$ cat src/rtl/lcd_timing_pkg.sv
// lcd_timing_pkg: shared timing defaults, colours and coordinate types for the RGB-LCD path
package lcd_timing_pkg;

    localparam int COORD_W   = 11;
    localparam int MAX_TOTAL = 2048;

    localparam int H_SYNC_D  = 1;
    localparam int H_BACK_D  = 46;
    localparam int H_VALID_D = 800;
    localparam int H_FRONT_D = 210;
    localparam int V_SYNC_D  = 1;
    localparam int V_BACK_D  = 23;
    localparam int V_VALID_D = 480;
    localparam int V_FRONT_D = 22;

    typedef logic [COORD_W-1:0] coord_t;
    typedef logic [COORD_W:0]   wide_t;
    typedef logic [23:0]        rgb_t;

    localparam rgb_t BLACK  = 24'h000000;
    localparam rgb_t WHITE  = 24'hFFFFFF;
    localparam rgb_t GRAY   = 24'h808080;
    localparam rgb_t ORANGE = 24'hFF8000;
    localparam rgb_t YELLOW = 24'hFFFF00;
    localparam rgb_t RED    = 24'hFF0000;

    // An axis is usable only with a visible region and a period the 11-bit counter can hold.
    function automatic bit timing_ok(int s, int b, int v, int f);
        return v > 0 && s + b + v + f <= MAX_TOTAL;
    endfunction

endpackage

$ cat src/rtl/lcd_axis_cnt.sv
// lcd_axis_cnt: one timing axis (sync, back porch, active, front porch) with window decode
module lcd_axis_cnt
    import lcd_timing_pkg::*;
#(
    parameter int SYNC  = H_SYNC_D,
    parameter int BACK  = H_BACK_D,
    parameter int VALID = H_VALID_D,
    parameter int FRONT = H_FRONT_D
) (
    input  logic   clk_in,
    input  logic   sys_rst_n,
    input  logic   inc,
    output coord_t cnt,
    output logic   wrap,
    output logic   in_sync,
    output logic   in_act,
    output coord_t coord
);

    localparam int     TOTAL   = SYNC + BACK + VALID + FRONT;
    localparam coord_t LAST    = coord_t'(TOTAL - 1);
    localparam coord_t START_C = coord_t'(SYNC + BACK);
    localparam wide_t  START_W = wide_t'(SYNC + BACK);
    localparam wide_t  END_W   = wide_t'(SYNC + BACK + VALID);
    localparam wide_t  SYNC_W  = wide_t'(SYNC);

    if (!timing_ok(SYNC, BACK, VALID, FRONT)) begin : g_bad_timing
        $error("lcd_axis_cnt: VALID must be nonzero and the axis total must not exceed 2048");
    end

    coord_t cnt_q, cnt_d;
    wide_t  cnt_w;

    assign cnt_w = {1'b0, cnt_q};

    // Next count and window decode; the wider compare keeps an end of 2048 representable.
    always_comb begin
        wrap    = inc && cnt_q == LAST;
        cnt_d   = wrap ? '0 : inc ? cnt_q + coord_t'(1) : cnt_q;
        in_sync = cnt_w < SYNC_W;
        in_act  = cnt_w >= START_W && cnt_w < END_W;
        coord   = in_act ? cnt_q - START_C : '0;
    end

    // Counter register, cleared straight back to the axis origin.
    always_ff @(posedge clk_in or negedge sys_rst_n) begin
        if (!sys_rst_n) cnt_q <= '0;
        else            cnt_q <= cnt_d;
    end

    assign cnt = cnt_q;

endmodule

$ cat src/rtl/lcd_timing_driver.sv
// lcd_timing_driver: RGB-LCD timing generator issuing pixel requests and registering panel signals
module lcd_timing_driver
    import lcd_timing_pkg::*;
#(
    parameter int   H_SYNC   = H_SYNC_D,
    parameter int   H_BACK   = H_BACK_D,
    parameter int   H_VALID  = H_VALID_D,
    parameter int   H_FRONT  = H_FRONT_D,
    parameter int   V_SYNC   = V_SYNC_D,
    parameter int   V_BACK   = V_BACK_D,
    parameter int   V_VALID  = V_VALID_D,
    parameter int   V_FRONT  = V_FRONT_D,
    parameter logic SYNC_ACT = 1'b0
) (
    input  logic         clk_in,
    input  logic         sys_rst_n,
    input  logic [23:0]  pix_data,
    output logic [10:0]  pix_x,
    output logic [10:0]  pix_y,
    output logic         pix_req,
    output logic         lcd_hsync,
    output logic         lcd_vsync,
    output logic         lcd_de,
    output logic [23:0]  lcd_rgb,
    output logic         frame_start
);

    coord_t h_cnt, v_cnt, h_coord, v_coord;
    logic   h_wrap, h_sync, h_act, v_sync, v_act, unused_v_wrap;
    logic   hsync_q, hsync_d, vsync_q, vsync_d, de_q, de_d, fs_q, fs_d;
    rgb_t   rgb_q, rgb_d;

    lcd_axis_cnt #(.SYNC(H_SYNC), .BACK(H_BACK), .VALID(H_VALID), .FRONT(H_FRONT)) u_h (
        .clk_in    (clk_in),
        .sys_rst_n (sys_rst_n),
        .inc       (1'b1),
        .cnt       (h_cnt),
        .wrap      (h_wrap),
        .in_sync   (h_sync),
        .in_act    (h_act),
        .coord     (h_coord)
    );

    lcd_axis_cnt #(.SYNC(V_SYNC), .BACK(V_BACK), .VALID(V_VALID), .FRONT(V_FRONT)) u_v (
        .clk_in    (clk_in),
        .sys_rst_n (sys_rst_n),
        .inc       (h_wrap),
        .cnt       (v_cnt),
        .wrap      (unused_v_wrap),
        .in_sync   (v_sync),
        .in_act    (v_act),
        .coord     (v_coord)
    );

    assign pix_req = h_act & v_act;
    assign pix_x   = pix_req ? h_coord : '0;
    assign pix_y   = pix_req ? v_coord : '0;

    // Panel outputs for the coordinate presented this cycle; pixel data outside the window is dropped.
    always_comb begin
        de_d    = pix_req;
        rgb_d   = pix_req ? pix_data : BLACK;
        hsync_d = h_sync ? SYNC_ACT : ~SYNC_ACT;
        vsync_d = v_sync ? SYNC_ACT : ~SYNC_ACT;
        fs_d    = h_cnt == '0 && v_cnt == '0;
    end

    // One-cycle output stage keeping data, enable and syncs aligned at the pins.
    always_ff @(posedge clk_in or negedge sys_rst_n) begin
        if (!sys_rst_n) begin
            de_q    <= 1'b0;
            rgb_q   <= BLACK;
            hsync_q <= ~SYNC_ACT;
            vsync_q <= ~SYNC_ACT;
            fs_q    <= 1'b0;
        end else begin
            de_q    <= de_d;
            rgb_q   <= rgb_d;
            hsync_q <= hsync_d;
            vsync_q <= vsync_d;
            fs_q    <= fs_d;
        end
    end

    assign lcd_de      = de_q;
    assign lcd_rgb     = rgb_q;
    assign lcd_hsync   = hsync_q;
    assign lcd_vsync   = vsync_q;
    assign frame_start = fs_q;

endmodule

$ cat config.mk
export PLATFORM = ihp-sg13g2
export DESIGN_NAME = lcd_timing_driver
export DESIGN_NICKNAME = d
export VERILOG_FILES = /design/src/rtl/lcd_timing_pkg.sv /design/src/rtl/lcd_axis_cnt.sv /design/src/rtl/lcd_timing_driver.sv
export SDC_FILE = /design/constraint.sdc
export NUM_CORES = 1
export LEC_CHECK = 0
export BUFFER_PORTS_ARGS = -buffer_cell sg13g2_buf_2
export CAP_MARGIN = 20
export CORE_MARGIN = 25
export CORE_UTILIZATION = 58
export DETAILED_ROUTE_END_ITERATION = 6
export PLACE_DENSITY = 0.87
export RECOVER_POWER = 25
export SLEW_MARGIN = 15
export SYNTH_ARGS = -nofsm -noshare
export SYNTH_HDL_FRONTEND = slang
export SYNTH_HIERARCHICAL = 1
export SYNTH_SLANG_ARGS = --single-unit
$ cat constraint.sdc
create_clock -name clk_in -period 2.59 [get_ports clk_in]
set_input_delay 0.518 -clock clk_in [delete_from_list [all_inputs] [get_ports clk_in]]
set_output_delay 0.518 -clock clk_in [all_outputs]
set_load 0.1 [all_outputs]
; Word-level counts from Yosys, hierarchy flattened
; Cells that the tools add are included.
; W data, S select, Z words.
[word_totals]
regBits = 50
inputBits = 26
elab_cells = 37
[op_classes]
add_sub_neg = 4
magnitude_cmp = 6
bitwise_logic = 1
reduce_logical = 7
mux = 10
eq_ne = 2
[ops]
columns = cell, n
row1 = $mux W11, 7
row2 = $mux W24, 1
row3 = $add A11 B1 Y11 const B, 2
row4 = $logic_not A11 Y1, 2
row5 = $lt A11 B1 Y1 const B, 2
row6 = $eq A11 B10 Y1 const B, 1
row7 = $eq A11 B11 Y1 const B, 1
row8 = $ge A11 B5 Y1 const B, 1
row9 = $ge A11 B6 Y1 const B, 1
row10 = $lt A11 B10 Y1 const B, 1
row11 = $lt A11 B9 Y1 const B, 1
row12 = $sub A11 B5 Y11 const B, 1
row13 = $sub A11 B6 Y11 const B, 1
row14 = $logic_and A1 B1 Y1, 4
row15 = $mux W1, 2
row16 = $reduce_bool A2 Y1, 1
row17 = $and A1 B1 Y1, 1

; Longest topological paths before layout
; Gate-level depths: netlist of the first run.
[logic_depth]
word_depth = 4
depth_mapped = 10
depth_no_buf = 6

; Hierarchy
; Netlist of the first run, hierarchy kept.
[by_module_without_submodules]
columns = mod, instances, cells_per_inst, area_per_inst_um2, seq_area_each_um2
row1 = lcd_timing_driver, 1, 90, 2053.9, 1371.7
row2 = lcd_axis_cnt at u_h, 1, 95, 1418.8, 538.9
row3 = lcd_axis_cnt at u_v, 1, 92, 1402.5, 538.9

; Worst setup path after synthesis of the first run
; Ideal clock, no wire load.
[synth_path]
path_type = register -> output
startpoint = reg u_h.cnt_q[2], in the netlist u_h/cnt[2]
endpoint = out pix_y[4]
stages_incl_launch_ff = 11
path_slack_ns = 0.617
arrival_ns = 1.455
path_cell_list = dfrbpq_1 -> buf_8 -> and4_2 -> o21ai_1 -> or3_1 -> buf_4 -> nand2_1 -> and2_1 -> buf_8 -> buf_8 -> and2_1
[synth_via]
elab_chain_len = 4
elab_cells_between_ends = 5
classes_between = order compare (2) / mux (1) / bitwise (1) / reduce/logical (1)
[synth_lines]
columns = item, line
row1 = start: declaration, lcd_axis_cnt.sv:31  ; coord_t cnt_q, cnt_d;
row2 = start signal: assignment, lcd_axis_cnt.sv:48  ; else cnt_q <= cnt_d;
row3 = $ge A11 B6 Y1 or $lt A11 B10 Y1 (tied branches), lcd_axis_cnt.sv:41  ; in_act = cnt_w >= START_W && cnt_w < END_W;
row4 = $logic_and A1 B1 Y1 (*), lcd_axis_cnt.sv:41
row5 = net h_act, lcd_timing_driver.sv:29  ; logic h_wrap, h_sync, h_act, v_sync, v_act, unused_v_wrap;
row6 = $and A1 B1 Y1 (*), lcd_timing_driver.sv:55  ; assign pix_req = h_act & v_act;
row7 = $mux W11 (*), lcd_timing_driver.sv:57  ; assign pix_y = pix_req ? v_coord : '0;
row8 = end: declaration, lcd_timing_driver.sv:19  ; output logic [10:0] pix_y,
; The timed path passes the listed nets; every way through them passes the cells marked *.

; Worst setup path after layout of the first run
[layout_path]
startpoint = reg u_h.cnt_q[2], in the netlist u_h/cnt[2]
endpoint = out pix_y[1]
; Same word-level chain as after synthesis.

==> impl_metrics.py, run 1 <==
metrics = {
    "outcome": {
        "outcome": "complete, no violations",
    },
    "grt": {
        "use_metal2_pct": 16.5,
        "grt.metal4_usage_pct": 0.280,
        "grtUsagemetal3_pct": 9.94,
        "busiest_layer": "Metal2",
        "grt_max_degree": 10,
        "grt_pass1_wl_mm": 14.4,
        "grt_antenna_before_repair": 0,
        "gr-usage-all-layers_pct": 6.47,
        "first_global_vias": 2221,
        "overflow": 0,
    },
    "synth": {
        "synth.area.top_cells": "dfrbpq_1, and2_1, xnor2_1",
        "yosysWarningCount": 5,
        "synth_area_sq_um": 4880,
        "synth_common_cells": "and2_1, dfrbpq_1, xnor2_1",
        "postSynthCellCount": 277,
        "synth_cell_types": 32,
        "synth.most_common_cell": "and2_1",
        "synth_top_area_share_pct": 50.2,
        "synth_flop_cell": "dfrbpq_1",
        "ys_seq_elements": 50,
        "synth.avg_cell_area_sq_um": 17.6,
        "ys_seq_area_share_pct": 50.2,
        "yosysTopAreaCell": "dfrbpq_1",
    },
    "floorplanning": {
        "tapCellCount": 0,
        "num_rows": 23,
        "die_area_sq_um": 20100,
        "io_pins": 77,
        "die_w_um": 142,
        "core_sq_um": 7930,
        "die_h_um": 142,
        "start_util_pct": 61.5,
    },
    "power_and_ir_drop": {
        "power_mw": 2.04,
        "ir_drop_mv": 7.46,
        "power.internal_mw": 1.38,
        "powerDensity_nw_per_um2": 365,
        "p_leak_nw": 185,
        "p_switching_mw": 0.660,
        "clkPwrFrac_pct": 14.4,
        "comb_power_share_pct": 29.9,
        "p_seq_share_pct": 55.8,
        "power.share.switching_pct": 32.4,
    },
    "detailed_routing": {
        "drt-vias-per-instance": 5.68,
        "wl_mm": 9.24,
        "drt-initial-drc-count": 198,
        "ant_nets": 0,
        "vias": 2119,
        "dr.pass1.iters": 4,
        "wl_per_cell_um": 24.8,
        "drc": 0,
    },
    "sta": {
        "period_share_pct": 91.9,
        "final.setup_skew_ns": 0.00493,
        "rsz0062_at_grt": "no",
        "finalHoldViolCount": 0,
        "worst_pin_slew_ns": 0.438,
        "setup_viol": 0,
        "fin_ws_ns": 0.209,
        "fanout_violations": 0,
        "maxSlewViolCount": 0,
        "maxSlewHeadroom_pct": 82.5,
        "fmax_ghz": 0.420,
        "tns_ns": 0,
        "period_minus_slack_ns": 2.38,
    },
    "clock_network": {
        "h-tree-depth": 3,
        "cts.sinks": 50,
        "cts.clk_slew.worst_paths_ns": 0.05,
        "cts-resized-gates": 0,
        "clock_latency_ns": 0.23,
        "clk_path_buf_depth": 2,
        "cts_made_buffers": 9,
        "clock_tree.root_cell": "buf_4",
        "hold_buffers": 0,
        "cts_tree": "done",
        "post-cts-setup-buffers": 0,
    },
    "final_layout": {
        "drive_gt1_share_pct": 23.6,
        "syn_to_final_growth_pct": 14.5,
        "antenna_cells": 0,
        "nFillCells": 349,
        "fin_nets": 395,
    },
    "worst_hold_path": {
        "hp-start": "u_v/cnt[10]",
        "hp-class": "register to register",
        "whs_path_depth": 1,
    },
    "placed_design": {
        "place.port_buffers": 73,
        "dp_hpwl_mm": 7.57,
        "pre_cts_ws_ns": 0.476,
        "gp_congestion": 0.599,
    },
    "worst_setup_path": {
        "r2r_cells": 9,
        "startpoint_type": "register",
        "path_max_fanout": 8,
        "critPathLaunch": "u_h/cnt[2]",
        "arrival_ns": 1.86,
        "r2r-start": "u_h/cnt[2]",
        "criticalPathCategory": "register to output pin",
        "end_kind": "output pin",
        "crit_required_ns": 2.07,
    },
    "flow_run": {
        "cap_viol_max_count": 0,
    },
}
[power by group through the flow]
stage / combinational (mW) / clock [mW] / sequential, mW
floorplan: 0.461 / 0 / 1.20
global placement: 0.607 / 0 / 1.15
detailed placement: 0.613 / 0 / 1.15
CTS: 0.614 / 0.303 / 1.14
global route: 0.646 / 0.332 / 1.14
finish: 0.609 / 0.293 / 1.14
[layout make-up]
class | instances | area [sq um] | area share [%]
Sequential cell | 50 | 2450 | 43.9
Tie cell | 4 | 29.0 | 0.520
Timing Repair Buffer | 101 | 864 | 15.5
Inverter | 13 | 70.8 | 1.27
Multi-Input combinational cell | 190 | 2010 | 35.9
Clock inverter | 6 | 32.7 | 0.585
Clock buffer | 9 | 131 | 2.34
[critical path, cell delays in order, from the launching register on]
cell and delay [ns]:
dfrbpq_1 0.24, buf_1 0.16, and4_1 0.24, o21ai_1 0.12
or3_1 0.16, nand2_1 0.04, and2_1 0.17, buf_1 0.17
and2_1 0.12, buf_2 0.22
[final timing paths]
path,end,slack [ns]
max,pix_y[1],0.21
min,u_v/cnt[10],0.33
max reg2reg,lcd_rgb[7],0.86
min reg2reg,u_v/cnt[10],0.33
max in group asynchronous,lcd_de,1.41
min in group asynchronous,u_v/cnt[4],0.65
[registers in the layout, indices dropped and copies added (netlist names)]
name,flops
frame_start,1
lcd_de,1
lcd_hsync,1
lcd_rgb,24
lcd_vsync,1
u_h/cnt,11
u_v/cnt,11
[routing by layer]
metal / wire length [um] / vias to the layer above
Metal3: 4150 / 30
Metal2: 4850 / 931
Metal1: - / 1158
Metal4: 240 / 0
Metal5: 0 / -
[stage by stage]
step / instances / util [%] / hold slack (ns) / cell area [sq um]
global placement: 358 / 68.4 / 0.315 / 5420
CTS: 373 / 70.5 / 0.336 / 5590
global route: 373 / 70.4 / 0.353 / 5580
detailed placement: 358 / 68.4 / 0.320 / 5420
floorplan: 278 / - / 0.283 / 4880
finish: 373 / 70.4 / 0.333 / 5580
[layout by cell type, fill, tap and decap left out, drive strengths merged, types with 7 or more instances in the layout]
master  instances
nand4           7
nor2           14
nand3          10
dfrbpq         50
xor2            7
buf           110
nor4           12
xnor2          19
a21oi          11
nand2          14
and2           53
nor3           12
inv            19
[kinds of logic after synthesis]
family / share of synthesized area (%)
flip-flops: 50.2
AND/OR/NAND/NOR: 27.8
AO/OA/AOI/OAI: 5.62
buffers and inverters: 8.11
XOR/XNOR: 7.74
other: 0.447
Note: power is estimated with default switching activity, not from simulation.
==> inputs of run 2 (changes only) <==
--- a/config.mk
+++ b/config.mk
@@ -10,7 +10,7 @@
 export CORE_MARGIN = 25
 export CORE_UTILIZATION = 58
 export DETAILED_ROUTE_END_ITERATION = 6
-export PLACE_DENSITY = 0.87
+export PLACE_DENSITY = 0.92
 export RECOVER_POWER = 25
 export SLEW_MARGIN = 15
 export SYNTH_ARGS = -nofsm -noshare
==> impl_metrics.py, run 2 (synthesized netlist as in run 1, its figures left out) <==
metrics = {
    "clock_network": {
        "cts_made_buffers": 9,
        "clock_latency_ns": 0.23,
        "h-tree-depth": 3,
        "cts.clk_slew.worst_paths_ns": 0.05,
        "post-cts-setup-buffers": 0,
        "hold_buffers": 0,
        "cts_tree": "done",
        "clock_tree.root_cell": "buf_4",
        "cts.sinks": 50,
        "cts-resized-gates": 0,
        "clk_path_buf_depth": 2,
    },
    "final_layout": {
        "syn_to_final_growth_pct": 14.4,
        "final_cell_mix": "buf_2, and2_1, dfrbpq_1",
        "nFillCells": 342,
        "post-route-util_pct": 70.3,
        "largest_reg_flops": 24,
        "layout_commonest_cell": "buf_2",
        "fin_nets": 394,
        "antenna_cells": 0,
        "drive_gt1_share_pct": 23.7,
    },
    "worst_setup_path": {
        "r2r_cells": 9,
        "crit_family": "simple AND/OR/NAND/NOR gates",
        "criticalPathCategory": "register to output pin",
        "slowest_delay_ns": 0.29,
        "worst_r2r_endpoint": "lcd_rgb[13]",
        "timing.critical_path.mode_cell": "and2_1",
        "slowest_stage": "dfrbpq_1",
        "path_max_fanout": 8,
        "end_kind": "output pin",
        "critical_path_buf_inv_count": 2,
        "regToRegSetupSlack_ns": 0.81,
        "crit_required_ns": 2.07,
        "startpoint_type": "register",
        "r2r-start": "u_h/cnt[3]",
        "arrival_ns": 1.80,
        "crit_chain": "and4_1 > o21ai_1 > or3_1 > nand2_1 > and2_1 > buf_1 > and2_1 > buf_2",
    },
    "power_and_ir_drop": {
        "ir_drop_mv": 4.34,
        "power_mw": 2.06,
        "p_leak_nw": 188,
        "powerDensity_nw_per_um2": 369,
    },
    "floorplanning": {
        "die_h_um": 142,
        "die_w_um": 142,
        "num_rows": 23,
        "tapCellCount": 0,
        "die_area_sq_um": 20100,
        "start_util_pct": 61.5,
        "io_pins": 77,
        "core_sq_um": 7930,
    },
    "sta": {
        "rsz0062_at_grt": "no",
        "period_minus_slack_ns": 2.32,
        "period_share_pct": 89.6,
        "setup_viol": 0,
        "worst_pin_slew_ns": 0.444,
        "maxSlewViolCount": 0,
        "fmax_ghz": 0.431,
        "finalHoldViolCount": 0,
        "fanout_violations": 0,
        "maxSlewHeadroom_pct": 82.3,
        "tns_ns": 0,
        "final.setup_skew_ns": 0.00539,
    },
    "detailed_routing": {
        "wl_mm": 10.0,
        "drt-initial-drc-count": 243,
        "dr.pass1.iters": 4,
        "drc": 0,
        "wl_per_cell_um": 26.9,
        "vias": 2233,
        "ant_nets": 0,
        "drt-vias-per-instance": 6.00,
    },
    "grt": {
        "grt_max_degree": 10,
        "grt_antenna_before_repair": 0,
        "grt_pass1_wl_mm": 15.4,
        "first_global_vias": 2268,
        "gr-usage-all-layers_pct": 6.92,
        "overflow": 0,
    },
    "placed_design": {
        "dp_hpwl_mm": 7.90,
        "place.port_buffers": 73,
        "gp_congestion": 0.585,
    },
    "worst_hold_path": {
        "hold_end": "u_v/cnt[10]",
        "whs_path_depth": 1,
        "hp-class": "register to register",
        "hp-start": "u_v/cnt[10]",
    },
    "outcome": {
        "outcome": "complete, no violations",
    },
    "flow_run": {
        "cap_viol_max_count": 0,
    },
}
run 2: layer usage:
metal	routed length, um	GRT usage [%]	vias to the layer above
Metal4	367	0.0467	0
Metal2	5200	17.9	997
Metal1	-	-	1153
Metal3	4440	10.6	83
Metal5	0	0	-
run 2: metrics by stage:
| stage | instances | hold WS [ns] | worst slack (ns) | area [sq um] |
|---|---|---|---|---|
| finish | 372 | 0.333 | 0.269 | 5580 |
| global route | 372 | 0.351 | 0.125 | 5580 |
| CTS | 372 | 0.328 | 0.285 | 5580 |
| detailed placement | 357 | 0.306 | 0.566 | 5420 |
| global placement | 357 | 0.307 | 0.626 | 5420 |
| floorplan | 278 | 0.283 | 0.617 | 4880 |
run 2: cell type report:
cell class | instances | area [sq um] | area share [%]
multi-input cells | 190 | 2010 | 36.0
tie cells | 4 | 29.0 | 0.521
clock buffers | 9 | 131 | 2.34
flip-flops and latches | 50 | 2450 | 43.9
inverters | 13 | 70.8 | 1.27
clock inverters | 6 | 32.7 | 0.586
repair buffers | 100 | 856 | 15.4
run 2: worst max path at each step:
stage / cells after the start / endpoint / startpoint
2_1_floorplan: 10 / pix_y[4] / u_h/cnt[2]
3_3_place_gp: 8 / pix_x[6] / u_h/cnt[3]
3_5_place_dp: 8 / pix_x[4] / u_h/cnt[3]
4_1_cts: 8 / pix_y[5] / u_h/cnt[3]
5_1_grt: 8 / pix_y[5] / u_h/cnt[3]
6_report: 8 / pix_y[5] / u_h/cnt[3]
run 2: where the power goes:
part	internal (mW)	switching [mW]
Sequential	1.09	0.0436
Clock	0.135	0.167
Combinational	0.154	0.467
==> inputs of run 3 (changes only) <==
--- a/config.mk
+++ b/config.mk
@@ -5,12 +5,13 @@
 export SDC_FILE = /design/constraint.sdc
 export NUM_CORES = 1
 export LEC_CHECK = 0
+export ABC_AREA = 1
 export BUFFER_PORTS_ARGS = -buffer_cell sg13g2_buf_2
 export CAP_MARGIN = 20
 export CORE_MARGIN = 25
 export CORE_UTILIZATION = 58
 export DETAILED_ROUTE_END_ITERATION = 6
-export PLACE_DENSITY = 0.92
+export PLACE_DENSITY = 0.93
 export RECOVER_POWER = 25
 export SLEW_MARGIN = 15
 export SYNTH_ARGS = -nofsm -noshare
==> impl_metrics.py, run 3 <==
metrics = {
    "placed_design": {
        "dp_hpwl_mm": 8.20,
        "numPlacedInstances": 382,
        "place.port_buffers": 73,
        "gp_congestion": 0.584,
    },
    "synth": {
        "synth_flop_cell": "dfrbpq_1",
        "synth_common_cells": "dfrbpq_1, nor2_1, nand2_1",
        "synth.avg_cell_area_sq_um": 15.8,
        "ys_seq_elements": 50,
        "yosysWarningCount": 5,
        "yosysTopAreaCell": "dfrbpq_1",
        "ys_seq_area_share_pct": 51.2,
        "synth_cell_types": 30,
        "synth.area.top_cells": "dfrbpq_1, nor2b_2, nor2_1",
        "synth.most_common_cell": "dfrbpq_1",
        "postSynthCellCount": 303,
        "synth_area_sq_um": 4780,
        "synth_top_area_share_pct": 51.2,
    },
    "floorplanning": {
        "num_rows": 23,
        "core_sq_um": 7850,
        "tapCellCount": 0,
        "start_util_pct": 61.0,
        "die_area_sq_um": 19800,
        "die_w_um": 141,
        "io_pins": 77,
        "die_h_um": 141,
    },
    "power_and_ir_drop": {
        "clkPwrFrac_pct": 17.5,
        "p_switching_mw": 0.353,
        "power.internal_mw": 1.38,
        "ir_drop_mv": 6.04,
        "powerDensity_nw_per_um2": 309,
        "p_seq_share_pct": 67.0,
        "power_mw": 1.73,
        "comb_power_share_pct": 15.5,
        "power.share.switching_pct": 20.4,
        "p_leak_nw": 177,
    },
    "sta": {
        "period_minus_slack_ns": 2.43,
        "final.setup_skew_ns": 0.00783,
        "tns_ns": 0,
        "finalHoldViolCount": 0,
        "holdWs_ns": 0.308,
        "worst_pin_slew_ns": 0.871,
        "period_share_pct": 93.9,
        "setup_viol": 0,
        "maxSlewHeadroom_pct": 65.3,
        "maxSlewViolCount": 0,
        "fmax_ghz": 0.411,
        "fanout_violations": 0,
    },
    "final_layout": {
        "fin_nets": 421,
        "antenna_cells": 0,
        "final_cell_mix": "buf_2, dfrbpq_1, nor2_1",
        "post-route-util_pct": 71.3,
        "drive_gt1_share_pct": 31.3,
        "largest_reg_flops": 24,
        "syn_to_final_growth_pct": 17.0,
        "nFillCells": 351,
        "layout_commonest_cell": "buf_2",
        "stdcell_count": 399,
    },
    "clock_network": {
        "clock_tree.root_cell": "buf_4",
        "cts_tree": "done",
        "cts-resized-gates": 0,
        "cts.sinks": 50,
        "cts_made_buffers": 9,
        "clock_latency_ns": 0.24,
        "cts.clk_slew.worst_paths_ns": 0.05,
        "h-tree-depth": 3,
        "clk_path_buf_depth": 2,
    },
    "detailed_routing": {
        "wl_mm": 9.98,
        "ant_nets": 0,
        "drc": 0,
        "dr.pass1.iters": 4,
        "drt-initial-drc-count": 197,
        "drt-vias-per-instance": 5.69,
        "vias": 2269,
        "wl_per_cell_um": 25.0,
    },
    "outcome": {
        "outcome": "complete, no violations",
    },
    "worst_hold_path": {
        "hp-class": "register to register",
    },
    "worst_setup_path": {
        "arrival_ns": 1.91,
        "timing.critical_path.mode_cell": "nand2_2",
        "crit_required_ns": 2.07,
        "slowest_delay_ns": 0.24,
        "slowest_stage": "dfrbpq_1",
        "crit_family": "simple AND/OR/NAND/NOR gates",
        "path_max_fanout": 8,
        "crit_chain": "nand2_2 > nor2b_2 > nand2_1 > nand2_2 > nand2_2 > nand3_1 > nand3_1 > buf_4 > inv_1 > nand2_2 > buf_1 > nor2b_1 > buf_2",
        "criticalPathCategory": "register to output pin",
        "end_kind": "output pin",
        "startpoint_type": "register",
        "critical_path_buf_inv_count": 4,
    },
    "flow_run": {
        "cap_viol_max_count": 0,
    },
    "grt": {
        "grt_antenna_before_repair": 0,
        "grt_pass1_wl_mm": 15.2,
        "grt_max_degree": 11,
        "first_global_vias": 2231,
        "gr-usage-all-layers_pct": 6.98,
        "overflow": 0,
    },
}
run 3: changes by cell type in the layout (fill, tap and decap cells not counted), moves of 6 or more:
cell / delta
a21oi_1: -6
and2_1: -51
nor2b_1: +26
nor2b_2: +31
buf_1: -11
inv_1: +20
nand2_1: +23
xnor2_1: -7
nor2_1: +26
xor2_1: -6
nand2_2: +6
run 3: power by group through the flow:
| stage | Clock [mW] | Combinational, mW | Sequential, mW |
|---|---|---|---|
| final | 0.303 | 0.268 | 1.16 |
| after global routing | 0.336 | 0.296 | 1.17 |
| after CTS | 0.310 | 0.264 | 1.16 |
| after detailed placement | 0 | 0.265 | 1.17 |
| after global placement | 0 | 0.252 | 1.17 |
| after floorplan | 0 | 0.205 | 1.16 |
run 3: timing repair:
action | in CTS | in global routing
hold buffers | 0 | 0
endpoints found under the setup margin | 0 | 15
setup buffers | 0 | 2
run 3: per-stage QoR:
| step | instance area [sq um] | setup WS, ns |
|---|---|---|
| floorplan | 4790 | 0.457 |
| global placement | 5410 | 0.503 |
| detailed placement | 5410 | 0.378 |
| CTS | 5580 | 0.107 |
| global route | 5590 | -0.0144 |
| finish | 5590 | 0.158 |
run 3: worst paths after layout:
check / startpoint / end / slack (ns) / cells after the start
min in group asynchronous: sys_rst_n / lcd_rgb[5] / 0.55 / 1
worst max register to register: u_h/cnt[0] / lcd_rgb[19] / 0.74 / 14
worst max-delay path: u_h/cnt[0] / pix_x[2] / 0.16 / 13
worst min register to register: u_h/cnt[10] / lcd_hsync / 0.31 / 1
max in group asynchronous: sys_rst_n / lcd_rgb[22] / 1.35 / 4
worst min-delay path: u_h/cnt[10] / lcd_hsync / 0.31 / 1
run 3: logic make-up after synthesis:
group	Yosys count	synth area share (%)
muxes	1	0.379
buffers and inverters	44	7.06
xor gates and xnor gates	13	3.95
and+or+nand+nor	181	34.9
DFF	50	51.2
other	3	0.455
AOI/OAI and AO/OA	11	2.09
run 3: cell type report:
cell class              instances  area, sq um  share of cell area (%)
tie cells                       4         29.0                   0.519
multi-input cells             206         1970                    35.3
clock inverters                 6         32.7                   0.584
inverters                      34          187                    3.34
clock buffers                   9          131                    2.34
repair buffers                 90          791                    14.1
flip-flops and latches         50         2450                    43.8
run 3: per-layer routing:
metal | global-route usage, % | up-vias | wire [um] | share of wire (%)
Metal2 | 18.4 | 1018 | 5190 | 52
Metal5 | 0 | - | 4 | 0.040
Metal3 | 10.2 | 84 | 4270 | 43
Metal4 | 0.375 | 2 | 515 | 5.2
Metal1 | - | 1165 | - | -
